## src/rtl/register_scoreboard.sv

```systemverilog
// Per-register pending-write scoreboard for GPR, FPR and EFLAGS with RAW/saturation stall.
// Optional stall counter output enabled by defining SCOREBOARD_STATS_EN.
module register_scoreboard #(
  parameter  int NREG  = 16,
  parameter  int CNT_W = 2,
  localparam int IW    = $clog2(NREG),
  localparam int RUT_W = 3 * IW + 10
) (
  input  logic             clk,
  input  logic             rst,
  input  logic             issue_valid,
  // rut layout, MSB first: d, s, t, from_gd, from_fd, to_gd, to_fd,
  // from_gs, from_fs, from_gt, from_ft, from_ef, to_ef
  input  logic [RUT_W-1:0] rut,
  output logic             issue_ready,
  input  logic             wb_gd_valid,
  input  logic [IW-1:0]    wb_gd,
  input  logic             wb_fd_valid,
  input  logic [IW-1:0]    wb_fd,
  input  logic             wb_ef_valid,
  input  logic             flush,
  output logic [NREG-1:0]  gpr_pending,
  output logic [NREG-1:0]  fpr_pending,
  output logic             ef_pending,
  output logic             busy
`ifdef SCOREBOARD_STATS_EN
  , output logic [31:0]    stall_cnt
`endif
);

  typedef struct packed {
    logic [IW-1:0] d;
    logic [IW-1:0] s;
    logic [IW-1:0] t;
    logic from_gd;
    logic from_fd;
    logic to_gd;
    logic to_fd;
    logic from_gs;
    logic from_fs;
    logic from_gt;
    logic from_ft;
    logic from_ef;
    logic to_ef;
  } rut_t;

  localparam logic [CNT_W-1:0] CNT_MAX = '1;

  rut_t             u;
  logic [CNT_W-1:0] gcnt [NREG];
  logic [CNT_W-1:0] fcnt [NREG];
  logic [CNT_W-1:0] ecnt;
  logic             raw_hazard;
  logic             sat_hazard;
  logic             accept;

  assign u = rut;

  // Hazards look only at current counters; a same-cycle writeback does not clear them.
  assign raw_hazard = (u.from_gs && gcnt[u.s] != '0) ||
                      (u.from_gt && gcnt[u.t] != '0) ||
                      (u.from_gd && gcnt[u.d] != '0) ||
                      (u.from_fs && fcnt[u.s] != '0) ||
                      (u.from_ft && fcnt[u.t] != '0) ||
                      (u.from_fd && fcnt[u.d] != '0) ||
                      (u.from_ef && ecnt != '0);

  assign sat_hazard = (u.to_gd && gcnt[u.d] == CNT_MAX) ||
                      (u.to_fd && fcnt[u.d] == CNT_MAX) ||
                      (u.to_ef && ecnt == CNT_MAX);

  assign issue_ready = !flush && !raw_hazard && !sat_hazard;
  assign accept      = issue_valid && issue_ready;

  // Writeback to an idle counter is dropped; increment cannot overflow because
  // a saturated target blocks issue.
  function automatic logic [CNT_W-1:0] next_cnt(input logic [CNT_W-1:0] c,
                                                input logic inc, input logic dec);
    logic dec_eff;
    dec_eff = dec && (c != '0);
    if (inc && !dec_eff)      return c + CNT_W'(1);
    else if (dec_eff && !inc) return c - CNT_W'(1);
    else                      return c;
  endfunction

  always_ff @(posedge clk or posedge rst) begin
    if (rst) begin
      for (int i = 0; i < NREG; i++) begin
        gcnt[i] <= '0;
        fcnt[i] <= '0;
      end
      ecnt <= '0;
    end else if (flush) begin
      for (int i = 0; i < NREG; i++) begin
        gcnt[i] <= '0;
        fcnt[i] <= '0;
      end
      ecnt <= '0;
    end else begin
      for (int i = 0; i < NREG; i++) begin
        gcnt[i] <= next_cnt(gcnt[i], accept && u.to_gd && (u.d == IW'(i)),
                            wb_gd_valid && (wb_gd == IW'(i)));
        fcnt[i] <= next_cnt(fcnt[i], accept && u.to_fd && (u.d == IW'(i)),
                            wb_fd_valid && (wb_fd == IW'(i)));
      end
      ecnt <= next_cnt(ecnt, accept && u.to_ef, wb_ef_valid);
    end
  end

  always_comb begin
    gpr_pending = '0;
    fpr_pending = '0;
    for (int i = 0; i < NREG; i++) begin
      gpr_pending[i] = (gcnt[i] != '0);
      fpr_pending[i] = (fcnt[i] != '0);
    end
  end

  assign ef_pending = (ecnt != '0);
  assign busy       = (|gpr_pending) || (|fpr_pending) || ef_pending;

`ifdef SCOREBOARD_STATS_EN
  // Counts stalled issue attempts; only rst clears it, flush does not.
  always_ff @(posedge clk or posedge rst) begin
    if (rst) begin
      stall_cnt <= '0;
    end else if (issue_valid && !issue_ready) begin
      stall_cnt <= stall_cnt + 32'd1;
    end
  end
`endif

endmodule

```

## config.mk

```make
export PLATFORM = ihp-sg13g2
export DESIGN_NAME = register_scoreboard
export DESIGN_NICKNAME = d
export VERILOG_FILES = /design/src/rtl/register_scoreboard.sv
export SDC_FILE = /design/constraint.sdc
export NUM_CORES = 1
export LEC_CHECK = 0
export BUFFER_PORTS_ARGS = -buffer_cell sg13g2_buf_1
export CAP_MARGIN = 20
export CORE_UTILIZATION = 58
export DETAILED_ROUTE_END_ITERATION = 16
export PLACE_DENSITY_LB_ADDON = 0.08
export SLEW_MARGIN = 20
export SYNTH_ARGS = -nofsm -noshare
export SYNTH_HDL_FRONTEND = slang
export SYNTH_SLANG_ARGS = --single-unit
```

## constraint.sdc

```tcl
create_clock -name clk -period 2.27 [get_ports clk]
set_input_delay 0 -clock clk [delete_from_list [all_inputs] [get_ports clk]]
set_output_delay 0 -clock clk [all_outputs]
set_load 0.05 [all_outputs]
```

==> results.toml, run 1 <==
[outcome]
run_status = "complete, but fails checks"
violations = "max-fanout violations"

[place]
detailedPlacementHpwl_um = 24200
gp_congestion = 0.527
port-buffer-count = 71
place_inst = 860

[logic_synthesis]
synth_top_area_share_pct = 28.6
post_synth_instance_area_um2 = 11300
sequential_fraction_of_the_synthesis_area_pct = 28.6
yosys.area.top_type = "dfrbpq_1"
syn_nets = 819
ys_ff_latch = 66
mux_contribution_to_synthesized_area_pct = 17.4
yosys.cell_types.count = 32
avgSynthCellArea_um2 = 14.5
synthesis_warnings = 1
post_synth_main_area_contributors = "dfrbpq_1 (29%), mux4_1 (11%), mux2_1 (6.3%)"
synth_compound_gate_area_share_pct = 6.19
dominant_combinational_cell_family_by_area_after_synthesis = "simple AND/OR/NAND/NOR gates"
synthSimpleGateAreaFrac_pct = 34.5
synthesis.instances = 782
synth-xor-area-share_pct = 3.34

[timing]
final-max-slew-violation-count = 0
finalSetupViolations = 0
max_freq_mhz = 463
max_fanout_violation_count = 1
unrepaired_setup_endpoints_after_global_routing = "no"
timing.slew.headroom_pct = 82.6
totalNegativeSetupSlack_ns = 0
report.final.hold_viol_count = 0
finalCritPeriodShare_pct = 95.1
actual_transition_at_the_worst_max_transition_pin_ns = 0.436
worst_clock_skew_ns = 0.00651
final.min_clock_period_ns = 2.16

[layout]
flow.area_growth_from_synthesis_pct = 11.4
layout.filler_cells = 970
area.sequential_um2 = 3230
final_cells = 892
multi_input_area_um2 = 6950
final_layout_size_suffix_gt1_share_pct = 4.04
final_nets = 917
final_common_cell = "buf_1"
antenna_cells_inserted = 0
final_core_utilization_pct = 66.5
layout.cells.most_common_list = "buf_1 (152), inv_1 (80), dfrbpq_1 (66), nor2_1 (65), nand3_1 (63)"

[power_and_ir_drop]
switching_power_w = 0.000650
proportion_of_total_power_due_to_net_switching_pct = 18.9
pwr-share-clk_pct = 44.8
static-leakage-power_nw = 461
power.density_cell_area_nw_per_um2 = 273
seq_pwr_share_pct = 46.1
comb_power_share_pct = 9.1
p_int_w = 0.00279
ir_drop_uv = 5520

[floorplan]
core_region_area_um2 = 18900
top_level_ports = 72
design.die.area_um2 = 30500
die-width_um = 175
fp-row-count = 36
initial_core_util_pct = 59.7
n_tap_cell = 0
floorplan.die.height_um = 175

[clock_tree]
cts_root_buf = "buf_8"
h_tree_level_count = 4
postCtsSetupRepairBufs = 0
tritoncts = "done"
cts.clk_slew.worst_paths_ns = 0.03
sinks_on_clock_net = 66
number_of_clock_buffers_inserted_by_tritoncts = 17
cts-root-to-sink-buffers = 2
clk-insertion-delay-late_ns = 0.30

[routing]
wl_metal2_um = 13700
drt-pass1-iter-count = 4
detailroute.via_count = 6420
totalWireLength_um = 30200
routed-wl-metal3_um = 14300
via_per_inst = 7.20
initialDrtViolationCount = 524
metal4RoutedLength_um = 2230
routed_wire_length_per_instance_um = 33.8
drcViolationCount = 0
ant_nets = 0

[setup_path]
timing.rr.start = "gcnt[20]"
worstPathRequired_ns = 2.43
worstSetupStartpoint = "gcnt[20]"
critPathArrivalTime_ns = 2.31
worst-r2r-setup-slack_ns = 0.11
kind_of_critical_path = "reg -> reg"
setup.worst_path.end_class = "register"
timing.critical_path.from_type = "register"
crit_fanout = 7

[global_routing]
initial_antenna_violation_count = 0
grt_first_pass_wirelength_um = 45600
total_global_routing_overflow = 0
largest_net_degree_at_the_start_of_global_routing = 17
grt_util_all_layers_pct = 13.3
first_global_vias = 6281

[hold_path]
min_path_type = "in -> reg"
hp-start = "wb_ef_valid"

[run]
max_cap_violations = 0
==> power groups by stage <==
stage	combinational, W	sequential, W	clock [W]
6_report	0.000313	0.00158	0.00154
3_5_place_dp	0.000305	0.00160	0
3_3_place_gp	0.000298	0.00160	0
4_1_cts	0.000307	0.00158	0.00155
2_1_floorplan	0.000228	0.00160	0
5_1_grt	0.000331	0.00158	0.00160
==> Yosys cell counts <==
| cell | instances |
|---|---|
| a21o_1 | 19 |
| a21oi_1 | 16 |
| a221oi_1 | 6 |
| a22oi_1 | 5 |
| and2_1 | 11 |
| and3_1 | 6 |
| and4_1 | 11 |
| buf_1 | 51 |
| buf_2 | 18 |
| buf_4 | 10 |
| buf_8 | 4 |
| dfrbpq_1 | 66 |
| inv_1 | 66 |
| mux2_1 | 39 |
| mux4_1 | 33 |
| nand2_1 | 23 |
| nand2b_1 | 32 |
| nand3_1 | 63 |
| nand3b_1 | 8 |
| nand4_1 | 24 |
| nor2_1 | 65 |
| nor2_2 | 2 |
| nor2b_1 | 44 |
| nor3_1 | 30 |
| nor3_2 | 8 |
| nor4_1 | 33 |
| o21ai_1 | 19 |
| or2_1 | 20 |
| or3_1 | 3 |
| or4_1 | 21 |
| xnor2_1 | 24 |
| xor2_1 | 2 |
==> stage by stage <==
step / hold WS [ns] / power, W / area, um2 / setup WS [ns]
finish: 0.0450 / 0.00344 / 12600 / 0.112
floorplan: 0.193 / 0.00183 / 11300 / 0.398
global placement: 0.297 / 0.00190 / 11800 / 0.226
CTS: 0.0302 / 0.00344 / 12600 / 0.132
detailed placement: 0.302 / 0.00190 / 11800 / 0.163
global route: 0.0684 / 0.00351 / 12600 / 0.000487
==> cells by family after synthesis <==
logic type,Yosys count
and+or+nand+nor,404
buffers and inverters,149
muxes,72
DFF,66
AOI/OAI and AO/OA,65
xor gates and xnor gates,26
==> registers in the layout (all words and copies together), names as in the netlist <==
| register | cells |
|---|---|
| gcnt | 32 |
| ecnt | 2 |
| fcnt | 32 |
==> per-layer routing <==
layer	GRT usage (%)	vias to the layer above	share of wire (%)
Metal1	-	3058	-
Metal2	31.6	3003	45
Metal4	1.13	3	7.4
Metal5	0	-	0.083
Metal3	21.7	356	47
==> timing repair <==
item	4_1_cts	5_1_grt
gates resized for setup	0	1
endpoints found under the hold margin	1	0
endpoints found under the setup margin	0	1
hold buffers	1	0
==> layout make-up <==
class	count	area share, %
Clock buffer	17	5.95
Clock inverter	14	0.605
Inverter	66	2.85
Multi-Input combinational cell	567	55.1
Sequential cell	66	25.7
Timing Repair Buffer	162	9.80
==> worst max-delay path, cell delays in order (launching register included) <==
cell and delay [ns]:
dfrbpq_1 0.22, nor2_1 0.14, inv_1 0.11, mux4_1 0.21, mux4_1 0.19, a221oi_1 0.15
buf_1 0.18, buf_1 0.14, and4_1 0.33, nand3_1 0.20, o21ai_1 0.15
==> worst paths after layout <==
kind                            depth (start not counted)        to
worst max-delay path                                   10   fcnt[1]
worst min-delay path                                    5   ecnt[1]
worst max register to register                         10   fcnt[1]
worst min register to register                          2  fcnt[23]
max in group asynchronous                               4  fcnt[12]
min in group asynchronous                               2  fcnt[27]
(Power assumes the default switching activity.)
==> inputs of run 2 (changes only) <==
--- a/config.mk
+++ b/config.mk
@@ -9,3 +9,3 @@
 export CAP_MARGIN = 20
-export CORE_UTILIZATION = 58
+export CORE_UTILIZATION = 59
 export DETAILED_ROUTE_END_ITERATION = 16
==> constraint.sdc (replaced) <==
create_clock -name clk -period 2.27 [get_ports clk]
set_input_delay 0.454 -clock clk [delete_from_list [all_inputs] [get_ports clk]]
set_output_delay 0.454 -clock clk [all_outputs]
set_load 0.05 [all_outputs]
==> run 2 against run 1 <==
Against the previous run: the run still ends with max-fanout violations unresolved; hold slack better by 0.29 ns; core utilization is 1.8 points higher; count of clock-buffer cells in the layout stayed put; clock skew is 0.0011 ns lower; maximum frequency is 3.4% lower; setup slack worse by 0.076 ns; non-clock buffer count is 44 higher; sequential share of layout area is 0.20 points lower; global-route usage is 0.092 points higher; combinational power is 5% higher; routed wire length is 1.4% higher; final cell count is 4.9% higher; largest cell class unchanged; largest power group unchanged.
==> results.toml, run 2 (synthesis results as in run 1) <==
[floorplan]
top_level_ports = 72
n_tap_cell = 0
fp-row-count = 36
initial_core_util_pct = 60.4
floorplan.die.height_um = 173
design.die.area_um2 = 30100
core_region_area_um2 = 18700
die-width_um = 173

[layout]
antenna_cells_inserted = 0
multi_input_area_um2 = 7000
final_layout_size_suffix_gt1_share_pct = 10.3
layout.cells.most_common_list = "buf_1 (174), inv_1 (76), nand3_1 (63), nor2_1 (58), dfrbpq_1 (50)"
area.sequential_um2 = 3260
largest_registers = "fcnt x32, gcnt x32, ecnt x2"
flow.area_growth_from_synthesis_pct = 13.3
layout.filler_cells = 947
final_nets = 961
final_common_cell = "buf_1"

[routing]
ant_nets = 0
via_per_inst = 7.13
totalWireLength_um = 30600
routed_wire_length_per_instance_um = 32.7
initialDrtViolationCount = 599
drcViolationCount = 0
drt-pass1-iter-count = 5
detailroute.via_count = 6676

[timing]
max_freq_mhz = 448
final-max-slew-violation-count = 0
finalCritPeriodShare_pct = 98.4
hold_ws_ns = 0.331
worst_clock_skew_ns = 0.00546
finalSetupViolations = 0
max_fanout_violation_count = 1
unrepaired_setup_endpoints_after_global_routing = "yes"
final.min_clock_period_ns = 2.23
setup_slack_ns = 0.0358
actual_transition_at_the_worst_max_transition_pin_ns = 0.418
report.final.hold_viol_count = 0
timing.slew.headroom_pct = 83.3

[global_routing]
groute.layer.metal3.usage_pct = 21.9
busiest_layer = "Metal2"
total_global_routing_overflow = 0
grt.metal2_usage_pct = 32.2
globalRoutemetal4Util_pct = 0.717
first_global_vias = 6484
initial_antenna_violation_count = 0
largest_net_degree_at_the_start_of_global_routing = 17
grt_first_pass_wirelength_um = 46000
grt_util_all_layers_pct = 13.4

[clock_tree]
clk-insertion-delay-late_ns = 0.34
tritoncts = "done"
number_of_clock_buffers_inserted_by_tritoncts = 17
cts-root-to-sink-buffers = 2
cts.clk_slew.worst_paths_ns = 0.04
post_cts_hold_buffer_count = 0
cts_root_buf = "buf_4"
h_tree_level_count = 4
sinks_on_clock_net = 66

[setup_path]
timing.critical_path.from_type = "primary input"
crit_fanout = 4
setup.worst_path.end_class = "output pin"
worstPathRequired_ns = 1.82
kind_of_critical_path = "in -> out"
critPathArrivalTime_ns = 1.78

[power_and_ir_drop]
static-leakage-power_nw = 435
comb_power_share_pct = 11.5
p_total_w = 0.00285
p_int_w = 0.00228
proportion_of_total_power_due_to_net_switching_pct = 20.0
power.density_cell_area_nw_per_um2 = 222
switching_power_w = 0.000571
pwr-share-clk_pct = 33.0
seq_pwr_share_pct = 55.5
ir_drop_uv = 2960

[place]
gp_congestion = 0.570
dpl_worst_slack_ns = -0.111
port-buffer-count = 71
detailedPlacementHpwl_um = 24200

[run]
max_cap_violations = 0

[hold_path]
min_path_type = "reg -> reg"

[outcome]
violations = "max-fanout violations"
run_status = "complete, but fails checks"
run 2: layer usage:
| metal | up-vias | routed length (um) |
|---|---|---|
| Metal2 | 3126 | 14200 |
| Metal1 | 3132 | - |
| Metal4 | 12 | 2370 |
| Metal5 | - | 84 |
| Metal3 | 406 | 14000 |
run 2: worst max-delay path, cell delays in order:
cell,delay (ns)
buf_1,0.07
inv_1,0.14
buf_2,0.17
mux4_1,0.25
mux2_1,0.16
nand3b_1,0.11
and4_1,0.20
and2_2,0.13
buf_8,0.09
run 2: area by class of cell:
| class | count | share of cell area [%] |
|---|---|---|
| clock buffer | 17 | 3.06 |
| clock inverter | 14 | 0.595 |
| inverter | 66 | 2.92 |
| multi-input combinational | 567 | 54.6 |
| sequential | 66 | 25.5 |
| timing repair buffer | 206 | 13.4 |
run 2: repair_timing:
action,in CTS,in global routing
setup buffers,1,32
pin swaps,0,17
resized for setup,8,36
endpoints found under the setup margin,1,10
run 2: final timing paths:
| kind | startpoint | end | slack (ns) | depth (start not counted) |
|---|---|---|---|---|
| max | rut[13] | issue_ready | 0.04 | 9 |
| min | gcnt[11] | gcnt[11] | 0.33 | 2 |
| max reg2reg | gcnt[5] | fcnt[31] | 0.14 | 11 |
| min reg2reg | gcnt[11] | gcnt[11] | 0.33 | 2 |
| max in group asynchronous | rst | fcnt[5] | 1.24 | 4 |
| min in group asynchronous | rst | fcnt[27] | 0.46 | 2 |
run 2: metrics by stage:
| step | cell area [um2] | instances | TNS, ns | util [%] |
|---|---|---|---|---|
| 6_report | 12800 | 936 | 0 | 68.4 |
| 5_1_grt | 12800 | 936 | -0.0320 | 68.4 |
| 4_1_cts | 12500 | 904 | 0 | 66.6 |
| 3_5_place_dp | 12000 | 872 | -1.95 | 63.9 |
| 3_3_place_gp | 12000 | 872 | -0.125 | 63.9 |
| 2_1_floorplan | 11400 | 782 | 0 | - |
run 2: power by group through the flow:
| stage | Sequential (W) | Clock, W | Combinational (W) |
|---|---|---|---|
| floorplan | 0.00160 | 0 | 0.000230 |
| global placement | 0.00160 | 0 | 0.000310 |
| detailed placement | 0.00160 | 0 | 0.000315 |
| CTS | 0.00158 | 0.000946 | 0.000318 |
| global route | 0.00158 | 0.000998 | 0.000349 |
| finish | 0.00158 | 0.000940 | 0.000328 |
==> inputs of run 3 (changes only) <==
Settings changed: PLACE_DENSITY_LB_ADDON 0.08 to 0.1.
==> run 3 against run 2 <==
Against the previous run: the flow still finishes with violations (max-fanout violations); count of clock-buffer cells in the layout stayed put; design area decreased by 1.5%; routed wire length down 1.1%; global-route usage hardly changed; sequential share of layout area rose by 0.23 points; maximum frequency is 0.95% higher; hold slack gained 0.0041 ns; clock power down 0.5%; total power fell by 0.29%; die area unchanged.
==> results.toml, run 3 (synthesis results as in run 1) <==
[outcome]
run_status = "complete, but fails checks"
violations = "max-fanout violations"

[setup_path]
critical_path_depth_in_cells = 7
critPathArrivalTime_ns = 1.76
critical_path.slowest_cell = "a221oi_1"
worstSetupStartpoint = "gcnt[10]"
timing.critical_path.from_type = "register"
critPathBufInv = 1
crit_fanout = 6
path_delay_family = "simple AND/OR/NAND/NOR gates"
crit_top_cell = "mux4_1"
worst-r2r-cell-count = 10
path_cells = "or2_2 -> mux4_1 -> mux4_1 -> a221oi_1 -> and3_1 -> and2_2 -> buf_8"
timing.rr.start = "gcnt[10]"
setup.worst_path.end_class = "output pin"
worstPathRequired_ns = 1.82
critical_path_s_largest_stage_delay_ns = 0.24
kind_of_critical_path = "reg -> out"

[floorplan]
fp-row-count = 36
die-width_um = 173
top_level_ports = 72
design.die.area_um2 = 30100
initial_core_util_pct = 60.4
n_tap_cell = 0
core_region_area_um2 = 18700
floorplan.die.height_um = 173

[global_routing]
first_global_vias = 6477
total_global_routing_overflow = 0
largest_net_degree_at_the_start_of_global_routing = 17
initial_antenna_violation_count = 0
grt_util_all_layers_pct = 13.4
grt_first_pass_wirelength_um = 46300

[routing]
totalWireLength_um = 30300
metal4RoutedLength_um = 2250
drcViolationCount = 0
routed-wl-metal3_um = 14000
initialDrtViolationCount = 505
ant_nets = 0
wl_metal2_um = 13900
routed_wire_length_per_instance_um = 33.0
detailroute.via_count = 6656
via_per_inst = 7.24
drt-pass1-iter-count = 5

[clock_tree]
tritoncts = "done"
cts_root_buf = "buf_4"
h_tree_level_count = 4
number_of_clock_buffers_inserted_by_tritoncts = 17
sinks_on_clock_net = 66
post_cts_hold_buffer_count = 0
clk-insertion-delay-late_ns = 0.34
cts-root-to-sink-buffers = 2
cts.clk_slew.worst_paths_ns = 0.03

[layout]
final_core_utilization_pct = 67.3
largest_registers = "fcnt x32, gcnt x32, ecnt x2"
final_nets = 944
flow.area_growth_from_synthesis_pct = 11.6
final_common_cell = "buf_1"
final_cells = 919
layout.cells.most_common_list = "buf_1 (169), inv_1 (73), nand3_1 (63), dfrbpq_1 (61), nor2_1 (57)"
final_layout_size_suffix_gt1_share_pct = 7.83
antenna_cells_inserted = 0

[hold_path]
min_path_type = "reg -> reg"
hp-start = "gcnt[27]"
hold_depth = 2

[timing]
unrepaired_setup_endpoints_after_global_routing = "yes"
finalCritPeriodShare_pct = 97.5
max_freq_mhz = 452
finalSetupViolations = 0
actual_transition_at_the_worst_max_transition_pin_ns = 0.390
timing.slew.headroom_pct = 84.4
final.min_clock_period_ns = 2.21
totalNegativeSetupSlack_ns = 0
report.final.hold_viol_count = 0
hold_ws_ns = 0.335
max_fanout_violation_count = 1
final-max-slew-violation-count = 0
worst_clock_skew_ns = 0.00592
setup_slack_ns = 0.0568

[place]
place_inst = 873
detailedPlacementHpwl_um = 24400
gp_congestion = 0.559
port-buffer-count = 71
dpl_worst_slack_ns = -0.0308

[power_and_ir_drop]
power.density_cell_area_nw_per_um2 = 225
static-leakage-power_nw = 449
ir_drop_uv = 3120

[run]
max_cap_violations = 0
-- run 3: changes by cell type in the layout (fill, tap and decap cells not counted), moves of 2 or more --
cell      before  now
buf_4          7    5
buf_1        174  169
inv_2          2    7
inv_1         76   73
dfrbpq_1      50   61
inv_4          2    0
or2_2          8    3
dfrbpq_2      16    5
or2_1         12   17
buf_2         17    8
-- run 3: tightest hold or removal path, stage by stage (launching register included) --
cell and delay (ns):
dfrbpq_1 0.20, inv_1 0.04, a221oi_1 0.06
-- run 3: path summary, 6_finish.rpt --
check,end,slack (ns)
hold reg to reg,gcnt[27],0.33
max in group asynchronous,gcnt[11],1.27
setup / recovery,issue_ready,0.06
setup reg to reg,gcnt[28],0.12
hold / removal,gcnt[27],0.33
min in group asynchronous,fcnt[16],0.40
-- run 3: layout make-up --
type	count	area, um2
clock buffer	17	392
clock inverter	14	76.2
fill	935	6120
inverter	66	372
multi-input combinational	567	7000
sequential	66	3240
timing repair buffer	189	1550
-- run 3: timing repair --
action / CTS / global route
resized for setup: 1 / 22
endpoints found under the setup margin: 1 / 5
setup buffers: 2 / 13
pin swaps: 2 / 10
-- run 3: per-layer routing --
metal	vias up	share of wire (%)	track usage, %
Metal1	3102	-	-
Metal2	3163	46	32.4
Metal3	383	46	21.8
Metal4	8	7.4	0.717
Metal5	-	0.22	0
-- run 3: per-stage QoR --
stage | instance area [um2] | power, W
2_1_floorplan | 11400 | 0.00183
3_3_place_gp | 12000 | 0.00191
3_5_place_dp | 12000 | 0.00192
4_1_cts | 12500 | 0.00284
5_1_grt | 12600 | 0.00292
6_report | 12600 | 0.00284
-- run 3: power by group --
group / switching, W / internal (W)
Clock: 0.000384 / 0.000550
Sequential: 0.00000447 / 0.00158
Combinational: 0.000180 / 0.000146
Total: 0.000568 / 0.00227
